### src/rtl/uart_tx_mmio.sv
// Memory-mapped 8N1 UART transmitter. CPU stores queue bytes in a small FIFO.
// CPU loads return transmitter status one cycle later, matching the clocked memory read path.
module uart_tx_mmio #(
    parameter int          CLK_HZ     = 12000000,
    parameter int          BAUD       = 115200,
    parameter int          DIVISOR    = CLK_HZ / BAUD,
    parameter logic [31:0] BASE_ADDR  = 32'hFFFF_0010,
    parameter int          FIFO_DEPTH = 8
) (
    input  logic        clk,
    input  logic        reset,
    input  logic        write_mem,
    input  logic [2:0]  funct3,
    input  logic [31:0] address,
    input  logic [31:0] write_data,
    output logic [31:0] read_data,
    output logic        tx,
    output logic        busy
);
    localparam int PTR_W  = $clog2(FIFO_DEPTH);
    localparam int CNT_W  = $clog2(FIFO_DEPTH + 1);
    localparam int BAUD_W = (DIVISOR > 1) ? $clog2(DIVISOR) : 1;
    localparam logic [BAUD_W-1:0] BAUD_LAST = BAUD_W'(DIVISOR - 1);
    localparam logic [CNT_W-1:0]  CNT_FULL  = CNT_W'(FIFO_DEPTH);

    typedef enum logic [1:0] {S_IDLE, S_START, S_DATA, S_STOP} state_t;

    // Bus decode: address[2] selects TXDATA (0) or STATUS (1); width and byte lanes are ignored.
    logic hit;
    logic push_req;
    logic ovf_clr;
    logic unused_inputs;

    assign hit           = (address[31:3] == BASE_ADDR[31:3]);
    assign push_req      = write_mem & hit & ~address[2];
    assign ovf_clr       = write_mem & hit & address[2] & write_data[3];
    assign unused_inputs = ^{funct3, address[1:0], write_data[31:8]};

    logic [7:0]       mem [FIFO_DEPTH];
    logic [PTR_W-1:0] wr_ptr;
    logic [PTR_W-1:0] rd_ptr;
    logic [CNT_W-1:0] count;
    logic             ovf;
    logic             full;
    logic             empty;
    logic             pop;
    logic             push;

    assign full  = (count == CNT_FULL);
    assign empty = (count == '0);
    // A pop in the same cycle frees a slot, so a store into a full FIFO still lands.
    assign push  = push_req & (~full | pop);

    always_ff @(posedge clk) begin
        if (push && !reset) begin
            mem[wr_ptr] <= write_data[7:0];
        end
    end

    always_ff @(posedge clk) begin
        if (reset) begin
            wr_ptr <= '0;
            rd_ptr <= '0;
            count  <= '0;
            ovf    <= 1'b0;
        end else begin
            if (push) begin
                wr_ptr <= wr_ptr + PTR_W'(1);
            end
            if (pop) begin
                rd_ptr <= rd_ptr + PTR_W'(1);
            end
            case ({push, pop})
                2'b10:   count <= count + CNT_W'(1);
                2'b01:   count <= count - CNT_W'(1);
                default: count <= count;
            endcase
            if (push_req && full && !pop) begin
                ovf <= 1'b1;
            end else if (ovf_clr) begin
                ovf <= 1'b0;
            end
        end
    end

    state_t           state;
    state_t           state_next;
    logic [BAUD_W-1:0] baud_cnt;
    logic [BAUD_W-1:0] baud_next;
    logic [2:0]       bit_idx;
    logic [2:0]       bit_next;
    logic [7:0]       shift;
    logic [7:0]       shift_next;
    logic             baud_done;

    assign baud_done = (baud_cnt == BAUD_LAST);

    always_ff @(posedge clk) begin
        if (reset) begin
            state    <= S_IDLE;
            baud_cnt <= '0;
            bit_idx  <= '0;
            shift    <= '0;
        end else begin
            state    <= state_next;
            baud_cnt <= baud_next;
            bit_idx  <= bit_next;
            shift    <= shift_next;
        end
    end

    always_comb begin
        state_next = state;
        baud_next  = baud_cnt;
        bit_next   = bit_idx;
        shift_next = shift;
        pop        = 1'b0;
        tx         = 1'b1;
        case (state)
            S_IDLE: begin
                if (!empty) begin
                    pop        = 1'b1;
                    shift_next = mem[rd_ptr];
                    baud_next  = '0;
                    state_next = S_START;
                end
            end
            S_START: begin
                tx = 1'b0;
                if (baud_done) begin
                    baud_next  = '0;
                    bit_next   = '0;
                    state_next = S_DATA;
                end else begin
                    baud_next = baud_cnt + BAUD_W'(1);
                end
            end
            S_DATA: begin
                tx = shift[0];
                if (baud_done) begin
                    baud_next  = '0;
                    shift_next = shift >> 1;
                    if (bit_idx == 3'd7) begin
                        state_next = S_STOP;
                    end else begin
                        bit_next = bit_idx + 3'd1;
                    end
                end else begin
                    baud_next = baud_cnt + BAUD_W'(1);
                end
            end
            S_STOP: begin
                if (baud_done) begin
                    baud_next = '0;
                    // Chain straight into the next start bit so queued bytes leave without an idle gap.
                    if (!empty) begin
                        pop        = 1'b1;
                        shift_next = mem[rd_ptr];
                        state_next = S_START;
                    end else begin
                        state_next = S_IDLE;
                    end
                end else begin
                    baud_next = baud_cnt + BAUD_W'(1);
                end
            end
            default: state_next = S_IDLE;
        endcase
    end

    assign busy = (state != S_IDLE) | ~empty;

    logic [31:0] status_word;
    assign status_word = {23'd0, 5'(count), ovf, empty, full, busy};

    always_ff @(posedge clk) begin
        if (reset) begin
            read_data <= '0;
        end else begin
            read_data <= (hit && address[2]) ? status_word : 32'd0;
        end
    end

endmodule

### config.mk
export PLATFORM = ihp-sg13g2
export DESIGN_NAME = uart_tx_mmio
export DESIGN_NICKNAME = d
export VERILOG_FILES = /design/src/rtl/uart_tx_mmio.sv
export SDC_FILE = /design/constraint.sdc
export NUM_CORES = 1
export LEC_CHECK = 0
export BUFFER_PORTS_ARGS = -buffer_cell sg13g2_buf_2
export CORE_MARGIN = 35
export CORE_UTILIZATION = 40
export DETAILED_ROUTE_END_ITERATION = 10
export PLACE_DENSITY = 0.62
export SYNTH_ARGS = -nofsm -noshare
export SYNTH_HDL_FRONTEND = slang
export SYNTH_SLANG_ARGS = --single-unit
### constraint.sdc
create_clock -name clk -period 2.2 [get_ports clk]
set_clock_uncertainty 0.05 [all_clocks]
set_input_delay 0.11 -clock clk [delete_from_list [all_inputs] [get_ports clk]]
set_output_delay 0.11 -clock clk [all_outputs]
set_load 0.05 [all_outputs]
# Word-level counts from Yosys, hierarchy flattened
# Memories as Yosys holds them, arrays and structs flattened. A register that Yosys moved wholly into a read port is not among the register bits.
# Index checks and enable logic that the tools add are counted.
[word_totals]
regBits = 63
ramBits = 64
in_bits = 70
word_cells = 90
memories = 1
[op_classes]
addsub = 6
eq_ne = 15
n_mux = 29
n_bitwise = 11
reduce_logical = 18
[memory_table]
columns = ["memory", "words", "word_bits", "read_ports", "rd_ports_with_merged_regs", "wr", "line_no", "rtl"]
rows = [
  ["mem", 8, 8, 1, 1, 1, "39", "logic [7:0] mem [FIFO_DEPTH];"],
]
[ops]
columns = ["operator", "n"]
rows = [
  ["$eq A29 B29 Y1 const B", 1],
  ["$mux W8", 3],
  ["$pmux W8 S3", 1],
  ["$mux W3", 5],
  ["$mux W7", 2],
  ["$pmux W7 S2", 1],
  ["$ne A2 B2 Y1 const B", 6],
  ["$mux W2", 5],
  ["$add A3 B1 Y3 const B", 3],
  ["$pmux W2 S4", 1],
  ["$pmux W4 S2", 1],
  ["$reduce_bool A2 Y1", 4],
  ["$add A7 B1 Y7 const B", 1],
  ["$eq A7 B7 Y1 const B", 1],
  ["$mux W1", 7],
  ["$eq A2 B2 Y1 const B", 3],
  ["$pmux W3 S2", 1],
  ["$and A1 B1 Y1", 5],
  ["$reduce_and A5 Y1", 1],
  ["$add A4 B1 Y4 const B", 1],
  ["$eq A2 B1 Y1 const B", 2],
  ["$eq A4 B4 Y1 const B", 1],
  ["$logic_and A1 B1 Y1", 4],
  ["$logic_not A4 Y1", 1],
  ["other kinds (12)", 18],
]

# Depth between registers and ports, before layout
# Gate-level depths: netlist (run 1).
[depth]
word_depth = 9
mapped_depth = 9

# Worst setup path before layout (run 1)
# OpenSTA, ideal clock, no wires.
[synth_path]
path_type = "register -> register"
start = "register baud_cnt[0]"
end = "memory mem[0][3]"
t_arrival_ps = 1422
slack_ps = 606
path_stages_with_launch = 10
path_buffers = 3
period_less_slack_ps = 1594
path_cell_list = "dfrbpq_1 buf_8 and4_1 and3_1 buf_2 a21oi_2 nor4_2 and4_1 buf_8 mux2_1"
[synth_via]
elab_chain_cells = 8
[synth_lines]
columns = ["item", "line_no", "rtl"]
rows = [
  ["start: declaration", "88", "logic [BAUD_W-1:0] baud_cnt;"],
  ["start signal: assignment", "106", "baud_cnt <= baud_next;"],
  ["$eq A7 B7 Y1", "96", "assign baud_done = (baud_cnt == BAUD_LAST);"],
  ["$mux W1", "153", "if (baud_done) begin"],
  ["$pmux W1 S2", "119", "case (state)"],
  ["$or A1 B1 Y1", "52", "assign push = push_req & (~full | pop);"],
  ["$and A1 B1 Y1", "52", ""],
  ["$logic_and A1 B1 Y1", "55", "if (push && !reset) begin"],
  ["$mux W1", "55", ""],
  ["$mux W1 (not written as such)", "56", "mem[wr_ptr] <= write_data[7:0];"],
  ["end: declaration", "39", ""],
]
# Every way passes these cells.

# Worst setup path after layout (run 1)
[layout_path]
start = "register baud_cnt[0]"
end = "memory mem[6][3]"
# Same word-level chain as after synthesis.

==> summary.txt, run 1 <==
CTS
  – TritonCTS Sinks: 106
  – Clock Pin Slew Worst Setup and Hold Paths: 0.03 ns
  – CTS tree: built
  – Hold Buf Count CTS: 7
  – CTS HTree Levels: 4
  – CTS root buf: buf_8
  – Cts bufs inserted: 17
  – Post-CTS sizing: 0
  – Number of setup buffers added after CTS: 0
  – Clk buf depth: 2
  – Clock Latency Late Sink: 0.30 ns

Final layout
  – Post-Layout Cell Count: 639
  – Share of cells above drive strength 1: 11.6%
  – Area Growth Syn to Fin: 19.7%
  – Most frequent cells in the layout: dfrbpq_1 (106), tiehi (106), mux2_1 (69)
  – Fill cell count: 1312
  – Diode count: 0
  – Nets: 705

Die
  – Tap cell count: 0
  – Die width: 225 microns
  – # rows: 40
  – Die Y: 225 microns
  – Core area: 23400 sq um
  – IO Pins: 104
  – Die area: 50800 sq um
  – Initial Util: 41.2%

Timing
  – RSZ-0062 raised after global routing: no
  – Crit path time final: 1.91 ns
  – Slew margin rel.: 85.8%
  – Max-fanout violation count: 1
  – Final setup vio count: 0
  – Setup TNS: 0 ns
  – Slew Limit Fails: 0
  – Final Hold Vio Count: 0
  – Worst slew pin tran: 0.356 ns
  – Final worst-path cycle share: 86.8%
  – F_max: 523 MHz

Detailed routing
  – DR iter-0 viols: 200
  – Post-Route WL: 17200 microns
  – Via count: 3522
  – Via-to-Cell Ratio: 5.51
  – Drt drc: 0
  – Final ANT Viol Nets: 0
  – WL/cell: 26.9 microns
  – Pre-antenna DRT Iters: 4

Critical path
  – Most Frequent Cell on Critical Path: buf_1
  – Kind of start point of the critical path: register
  – CP endpoint kind: register
  – Crit path cell chain: and4_1 > and3_1 > a21oi_2 > nor4_2 > buf_1 > nand4_1 > buf_1 > mux2_1
  – CP max stage cell: buf_1
  – Max FO, Critical Path: 8
  – Max incr delay on CP: 0.27 ns
  – Critical Path RT: 2.33 ns
  – Worst setup path category: reg2reg
  – CP Data Arrival Time: 2.04 ns

Min path
  – HP Class: in2reg

Power
  – PD cells: 445 nW/um^2
  – Overall Power: 5.14 mW
  – Leak: 805 nW
  – Maximum vdd ir drop: 7880 uV

Synth
  – Cells after synthesis: 469
  – Avg Inst Size Synth: 20.6 sq um
  – Yosys reg bits: 106
  – Unique cell type count in the Yosys netlist: 32
  – Yosys warning count: 1
  – Post-Syn Area: 9650 sq um
  – Seq/Total Area, Yosys: 53.8%

Job
  – Max-Cap Viols: 0

Global routing
  – GRT Overall Usage: 4.54%
  – Vias in the first global route: 3752
  – Largest net degree at the start of global routing: 17
  – Grt ovf: 0
  – Antenna violations before repair: 0
  – First-pass GRT wire length: 26400 microns

Run status
  – Status: finished, violations left
  – Failing checks: fanout limit

Place
  – RD Place Congestion: 0.514
  – Placed Cells incl. Taps: 609
  – IO Port Bufs: 50
  – Dpl hpwl: 13000 microns
worst paths after layout:
kind,start,endpoint,slack (ns),cells past startpoint
min reg2reg,ovf,read_data[3],0.23,1
max,baud_cnt[0],mem[6][3],0.29,8
max reg2reg,baud_cnt[0],mem[6][3],0.29,8
min,address[10],ovf,0.03,4
area by class of cell:
| type | count | area (sq um) | share of cell area (%) |
|---|---|---|---|
| sequential | 106 | 5190 | 45.0 |
| multi-input combinational | 284 | 3800 | 32.9 |
| tie | 130 | 943 | 8.17 |
| timing repair buffer | 85 | 777 | 6.72 |
| clock buffer | 17 | 749 | 6.49 |
| inverter | 11 | 59.9 | 0.518 |
| clock inverter | 6 | 32.7 | 0.283 |
stage by stage:
stage          cell area [sq um]  utilization (%)  setup slack (ns)  hold slack [ns]
2_1_floorplan              10600                -             0.606            0.206
3_3_place_gp               10700             45.5             0.337            0.217
3_5_place_dp               10700             45.5             0.288            0.221
4_1_cts                    11600             49.3             0.259           0.0181
5_1_grt                    11600             49.3             0.122           0.0567
6_report                   11600             49.3             0.290           0.0343
registers in the layout, summed over array words and instances, names as in the netlist, named ones only:
| register | count |
|---|---|
| mem | 64 |
| read_data | 8 |
| shift | 8 |
| baud_cnt | 7 |
| count | 4 |
| bit_idx | 3 |
| rd_ptr | 3 |
| wr_ptr | 3 |
| state | 2 |
| ovf | 1 |
cells in the mapped netlist:
cell type / count / area share [%]
buf_4: 7 / 1.1
a21oi_1: 17 / 1.6
tielo: 1 / 0.075
a22oi_1: 5 / 0.56
mux2_1: 69 / 13
nand4_1: 12 / 1.4
nand3b_1: 8 / 1.1
a21oi_2: 1 / 0.15
nor2_1: 31 / 2.3
dfrbpq_1: 106 / 54
a21o_1: 2 / 0.26
and3_1: 3 / 0.39
and2_1: 9 / 0.85
nor4_2: 3 / 0.68
or4_1: 4 / 0.60
nand2b_1: 11 / 1.0
xnor2_1: 7 / 1.1
nor3_1: 10 / 0.94
and4_1: 3 / 0.45
nor4_1: 5 / 0.56
nand3_1: 15 / 1.4
tiehi: 1 / 0.075
buf_8: 3 / 0.73
buf_2: 2 / 0.19
buf_1: 54 / 4.1
o21ai_1: 23 / 2.2
xor2_1: 2 / 0.30
nor2b_1: 7 / 0.66
or2_1: 4 / 0.38
inv_1: 11 / 0.62
mux4_1: 16 / 6.3
nand2_1: 17 / 1.3
worst max-delay path: cells and delay by family (launching register included):
family / cells / cell delay, ns
buffers and inverters: 2 / 0.46
AO/OA/AOI/OAI: 1 / 0.13
multiplexers: 1 / 0.19
flip-flops: 1 / 0.24
AND/OR/NAND/NOR: 4 / 0.70
kinds of logic after synthesis:
logic type	share of synthesized area, %
flip-flops	53.8
buffers and inverters	6.66
AND/OR/NAND/NOR	14.0
XOR/XNOR	1.35
multiplexers	19.3
other	0.150
AO/OA/AOI/OAI	4.74
layer usage:
layer   wire (microns)  vias to the layer above  share of wire, %  GRT usage [%]
Metal1               -                     1928                 -              -
Metal2            9770                     1555                57           11.8
Metal3            7080                       39                41           6.88
Metal4             318                        0               1.9              0
Metal5               0                        -                 0              0
power by group:
group | internal (mW) | switching, mW | total (mW)
Sequential | 2.70 | 0.0634 | 2.77
Clock | 1.10 | 0.555 | 1.65
Combinational | 0.349 | 0.376 | 0.725
Total | 4.15 | 0.994 | 5.14
Note: power is estimated with default switching activity, not from simulation.
==> inputs of run 2 (changes only) <==
==> constraint.sdc (replaced) <==
create_clock -name clk -period 2.2 [get_ports clk]
set_clock_uncertainty 0.05 [all_clocks]
set_input_delay 0.55 -clock clk [delete_from_list [all_inputs] [get_ports clk]]
set_output_delay 0.55 -clock clk [all_outputs]
set_load 0.05 [all_outputs]
==> summary.txt, run 2 (synthesis gave the netlist of run 1 again) <==
Place
  – RD Place Congestion: 0.514 (-0.16%)
  – Dpl hpwl: 13200 microns (+2.2%)
  – IO Port Bufs: 50 (unchanged)
  – Placement Cell Area: 10700 sq um (+0.56%)

Final layout
  – Diode count: 0 (unchanged)
  – Most frequent cells in the layout: dfrbpq_1 (106), tiehi (106), mux2_1 (69)
  – Post-route cell area: 11500 sq um (-0.47%)
  – Max reg flops: 64 (unchanged)
  – Share of cells above drive strength 1: 12.6% (+1.0 points)
  – Area Growth Syn to Fin: 19.2%
  – Register area: 5190 sq um (unchanged)
  – Nets: 700 (-0.71%)
  – Top reg by flops: mem
  – Largest registers: mem: 64 flops, read_data: 8 flops, shift: 8 flops
  – Fill cell count: 1297 (-1.1%)
  – Footprint of the multi-input gates: 3800 sq um (unchanged)

CTS
  – CTS tree: built
  – Clock Pin Slew Worst Setup and Hold Paths: 0.03 ns (about the same)
  – Post-CTS sizing: 0 (unchanged)
  – Hold Buf Count CTS: 0 (-7)
  – Cts bufs inserted: 17 (unchanged)
  – TritonCTS Sinks: 106 (unchanged)
  – CTS HTree Levels: 4 (unchanged)
  – Clk buf depth: 2 (unchanged)
  – Clock Latency Late Sink: 0.30 ns (about the same)
  – Number of setup buffers added after CTS: 0 (unchanged)
  – CTS root buf: buf_8

Critical path
  – Critical Path RT: 2.32 ns (about the same)
  – CP Data Arrival Time: 2.06 ns (+0.02 ns)
  – Max FO, Critical Path: 8 (unchanged)
  – CP endpoint kind: register
  – Kind of start point of the critical path: primary input
  – Flop2flop setup slack: 0.41 ns (+0.12 ns)
  – Worst setup path category: in2reg

Die
  – Die width: 225 microns (unchanged)
  – Die Y: 225 microns (unchanged)
  – Tap cell count: 0 (unchanged)
  – IO Pins: 104 (unchanged)
  – Initial Util: 41.2% (unchanged)
  – # rows: 40 (unchanged)
  – Die area: 50800 sq um (unchanged)
  – Core area: 23400 sq um (unchanged)

Detailed routing
  – Via-to-Cell Ratio: 5.51 (about the same)
  – Metal4 wire len: 264 microns (-17%)
  – Pre-antenna DRT Iters: 4 (unchanged)
  – Post-Route WL: 17300 microns (+0.51%)
  – Drt drc: 0 (unchanged)
  – Metal2 wire length: 9830 microns (+0.57%)
  – WL/cell: 27.2 microns (+1.3%)
  – Via count: 3495 (-0.77%)
  – Final ANT Viol Nets: 0 (unchanged)
  – WL Metal3: 7160 microns (+1.2%)
  – DR iter-0 viols: 128 (-36%)

Power
  – Overall Power: 5.14 mW (about the same)
  – Pint: 4.14 mW (-0.14%)
  – Clock share of power: 32.1% (about the same)
  – PD cells: 447 nW/um^2 (+0.43%)
  – Leak: 814 nW (+1.0%)
  – Switch Pwr: 0.998 mW (+0.35%)
  – Sw frac: 19.4% (+0.077 points)
  – Maximum vdd ir drop: 15600 uV (+98%)
  – Flop pwr share: 54.0% (+0.2 points)
  – Combinational power share: 13.9% (-0.2 points)

Timing
  – Final hold slack: 0.223 ns (+0.188 ns)
  – Slew Limit Fails: 0 (unchanged)
  – Final Hold Vio Count: 0 (unchanged)
  – Max-fanout violation count: 1 (unchanged)
  – Slew margin rel.: 82.8% (-3.0 points)
  – Setup TNS: 0 ns (unchanged)
  – Final worst-path cycle share: 88.1% (+1.2 points)
  – Worst slew pin tran: 0.431 ns (+0.0744 ns)
  – Final setup vio count: 0 (unchanged)
  – Crit path time final: 1.94 ns (+0.0274 ns)
  – F_max: 516 MHz (-1.4%)
  – RSZ-0062 raised after global routing: no

Job
  – Max-Cap Viols: 0 (unchanged)

Global routing
  – First-pass GRT wire length: 26400 microns (+0.11%)
  – GRT Overall Usage: 4.53% (-0.0093 points)
  – Largest net degree at the start of global routing: 17 (unchanged)
  – Antenna violations before repair: 0 (unchanged)
  – Vias in the first global route: 3778 (+0.69%)
  – Grt ovf: 0 (unchanged)

Run status
  – Status: finished, violations left
  – Failing checks: fanout limit

Min path
  – HP Class: reg2reg
[run 2: changes by cell type in the layout (fill, tap and decap cells not counted)]
cell / previous run / this run
buf_1: 25 / 21
dlygate4sd3_1: 7 / 0
buf_4: 0 / 1
buf_8: 1 / 3
buf_2: 53 / 56
[run 2: worst max-delay path: stages]
cell	delay (ns)
buf_2	0.06
nor4_2	0.15
nand4_1	0.19
or4_1	0.27
nor4_2	0.15
buf_1	0.19
nand4_1	0.15
buf_2	0.19
mux2_1	0.16
[run 2: worst paths after layout]
path / start / endpoint / cells after the start
worst min-delay path: ovf / read_data[3] / 1
worst max-delay path: address[14] / mem[1][6] / 9
worst max register to register: baud_cnt[0] / mem[1][6] / 8
worst min register to register: ovf / read_data[3] / 1
[run 2: power by group through the flow]
stage	Combinational (mW)	Sequential (mW)	Clock, mW
finish	0.713	2.78	1.65
global route	0.777	2.79	1.75
CTS	0.709	2.78	1.69
detailed placement	0.707	2.80	0
global placement	0.694	2.80	0
floorplan	0.646	2.75	0
[run 2: stage by stage]
stage | utilization, % | setup WS [ns] | std cells
floorplan | - | 0.185 | 597
global placement | 45.7 | 0.0427 | 611
detailed placement | 45.7 | -0.0301 | 611
CTS | 49.0 | 0.275 | 634
global route | 49.0 | 0.148 | 634
finish | 49.0 | 0.262 | 634
[run 2: final cells by class]
class                           count  area share, %
Clock buffer                       17           6.52
Clock inverter                      6          0.284
Inverter                           11          0.521
Multi-Input combinational cell    284           33.0
Sequential cell                   106           45.2
Tie cell                          130           8.21
Timing Repair Buffer               80           6.28
[run 2: layer usage]
layer,GRT usage (%),part of all wire [%],up-vias
Metal1,-,-,1915
Metal2,11.5,57,1535
Metal5,0,0.0058,-
Metal3,7.06,42,43
Metal4,0,1.5,2
==> inputs of run 3 (changes only) <==
- ABC_AREA: default -> 1
- GPL_ROUTABILITY_DRIVEN: default -> 0
==> summary.txt, run 3 <==
Timing
  – Setup TNS: 0 ns (unchanged)
  – Worst slew pin tran: 0.291 ns (-0.140 ns)
  – Slew Limit Fails: 0 (unchanged)
  – Final worst-path cycle share: 92.8% (+4.7 points)
  – Final setup vio count: 0 (unchanged)
  – Slew margin rel.: 88.4% (+5.6 points)
  – Crit path time final: 2.04 ns (+0.104 ns)
  – Final hold slack: 0.236 ns (+0.0136 ns)
  – RSZ-0062 raised after global routing: no
  – Final Hold Vio Count: 0 (unchanged)
  – F_max: 490 MHz (-5.1%)
  – Max-fanout violation count: 1 (unchanged)

Global routing
  – Largest net degree at the start of global routing: 17 (unchanged)
  – First-pass GRT wire length: 29000 microns (+10%)
  – Antenna violations before repair: 0 (unchanged)
  – GRT Overall Usage: 4.84% (+0.31 points)
  – Vias in the first global route: 4438 (+17%)
  – Grt ovf: 0 (unchanged)

Synth
  – Yosys warning count: 1 (unchanged)
  – Synth top cells by count: nand2_1 (120), dfrbpq_1 (106), o21ai_1 (106)
  – Cell with the most instances after synthesis: nand2_1
  – Biggest area consumer among synthesized cells: dfrbpq_1
  – Post-synth top flop: dfrbpq_1
  – Avg Inst Size Synth: 15.1 sq um (-27%)
  – Post-Syn Area: 9870 sq um (+2.3%)
  – Unique cell type count in the Yosys netlist: 31 (-3.1%)
  – Cells after synthesis: 653 (+39%)
  – Area contributors post-synth: dfrbpq_1 (53%), o21ai_1 (9.7%), nand2_1 (8.8%), a21oi_1 (4.7%), inv_1 (3.4%)
  – Seq/Total Area, Yosys: 52.6% (-1.2 points)
  – Top cell type's share of synthesized area: 52.6% (-1.2 points)
  – Yosys reg bits: 106 (unchanged)

Die
  – Die Y: 227 microns (+0.79%)
  – Die area: 51600 sq um (+1.6%)
  – Tap cell count: 0 (unchanged)
  – Core area: 23700 sq um (+1.2%)
  – # rows: 40 (unchanged)
  – IO Pins: 104 (unchanged)
  – Die width: 227 microns (+0.79%)
  – Initial Util: 41.6% (+0.44 points)

Power
  – Maximum vdd ir drop: 6390 uV (-59%)
  – Leak: 791 nW (-2.8%)
  – PD cells: 445 nW/um^2 (-0.47%)
  – Overall Power: 5.25 mW (+2.1%)

Detailed routing
  – Metal2 wire length: 11200 microns (+14%)
  – Drt drc: 0 (unchanged)
  – Metal4 wire len: 126 microns (-52%)
  – WL Metal3: 7370 microns (+2.8%)
  – Via-to-Cell Ratio: 5.25 (-4.8%)
  – DR iter-0 viols: 205 (+60%)
  – Via count: 4396 (+26%)
  – Pre-antenna DRT Iters: 4 (unchanged)
  – Post-Route WL: 18600 microns (+8.1%)
  – Final ANT Viol Nets: 0 (unchanged)
  – WL/cell: 22.3 microns (-18%)

CTS
  – Clk buf depth: 2 (unchanged)
  – Clock Latency Late Sink: 0.30 ns (about the same)
  – Cts bufs inserted: 17 (unchanged)
  – CTS tree: built
  – CTS root buf: buf_8
  – Clock Pin Slew Worst Setup and Hold Paths: 0.03 ns (about the same)
  – TritonCTS Sinks: 106 (unchanged)
  – Number of setup buffers added after CTS: 0 (unchanged)
  – Hold Buf Count CTS: 0 (unchanged)
  – CTS HTree Levels: 4 (unchanged)

Min path
  – Hold Path Origin: ovf
  – HP Class: reg2reg

Critical path
  – Kind of start point of the critical path: register
  – Critical Path RT: 1.60 ns (-0.72 ns)
  – RR Startpoint: baud_cnt[0]
  – CP endpoint kind: output port
  – Worst setup path category: reg2out
  – Critical Path Source: count[0]
  – CP Data Arrival Time: 1.44 ns (-0.62 ns)
  – Max FO, Critical Path: 7 (-1)

Run status
  – Status: finished, violations left
  – Failing checks: fanout limit

Place
  – IO Port Bufs: 50 (unchanged)
  – Dpl hpwl: 14900 microns (+12%)

Job
  – Max-Cap Viols: 0 (unchanged)

Final layout
  – Diode count: 0 (unchanged)
  – Footprint of the multi-input gates: 3740 sq um (-1.5%)
  – Top reg by flops: mem
  – Nets: 904 (+29%)
  – Area Growth Syn to Fin: 19.5%
  – Max reg flops: 64 (unchanged)
  – Most frequent cells in the layout: nand2_1 (120), o21ai_1 (106), dfrbpq_1 (106), tiehi (106), inv_1 (67)
  – Most common cell after layout, fill and taps aside: nand2_1
  – Share of cells above drive strength 1: 10.7% (-1.9 points)
  – Register area: 5190 sq um (unchanged)
  – Largest registers: mem: 64 flops, read_data: 8 flops, shift: 8 flops
  – Fill cell count: 1419 (+9.4%)
[run 3: cell families after synthesis]
group           share of synthesized area (%)
flops                                    52.6
compound gates                           17.0
buf+inv                                  9.38
simple gates                             20.4
xor+xnor                                0.441
other cells                             0.147
[run 3: final timing paths]
check                 endpoint  slack [ns]  cells past startpoint
setup / recovery          busy        0.16                      5
hold / removal    read_data[3]        0.24                      1
setup reg to reg     mem[2][4]        0.36                      9
hold reg to reg   read_data[3]        0.24                      1
[run 3: worst max-delay path, stage by stage (launching register included)]
cell,delay [ns]
dfrbpq_1,0.23
nor3_1,0.25
nand2_2,0.19
nor2_2,0.16
inv_1,0.15
buf_2,0.17
[run 3: repair_timing]
item                       CTS  global route
hold endpoints to repair     0             0
resized for setup            0             1
setup endpoints to repair    0             1
[run 3: final cells by class]
cell class / instances / share of cell area [%]
Timing Repair Buffer: 93 / 6.71
Clock inverter: 6 / 0.277
Clock buffer: 17 / 6.35
Inverter: 62 / 2.91
Tie cell: 130 / 8.00
Multi-Input combinational cell: 424 / 31.7
Sequential cell: 106 / 44.0
[run 3: layer usage]
| layer | up-vias | share of wire (%) | GRT usage, % |
|---|---|---|---|
| Metal1 | 2443 | - | - |
| Metal2 | 1918 | 60 | 12.6 |
| Metal3 | 35 | 40 | 7.25 |
| Metal4 | 0 | 0.68 | 0 |
| Metal5 | - | 0 | 0 |
[run 3: power by group]
group	total (mW)	internal, mW	switching (mW)
Clock	1.65	1.10	0.557
Combinational	0.806	0.250	0.555
Sequential	2.79	2.74	0.0500
[run 3: metrics by stage]
step | instances | util [%] | instance area, sq um | setup WS, ns
floorplan | 781 | - | 10800 | 0.484
global placement | 815 | 46.4 | 11000 | 0.119
detailed placement | 815 | 46.4 | 11000 | 0.0654
CTS | 838 | 49.7 | 11800 | 0.0270
global route | 838 | 49.7 | 11800 | 0.00856
finish | 838 | 49.7 | 11800 | 0.159
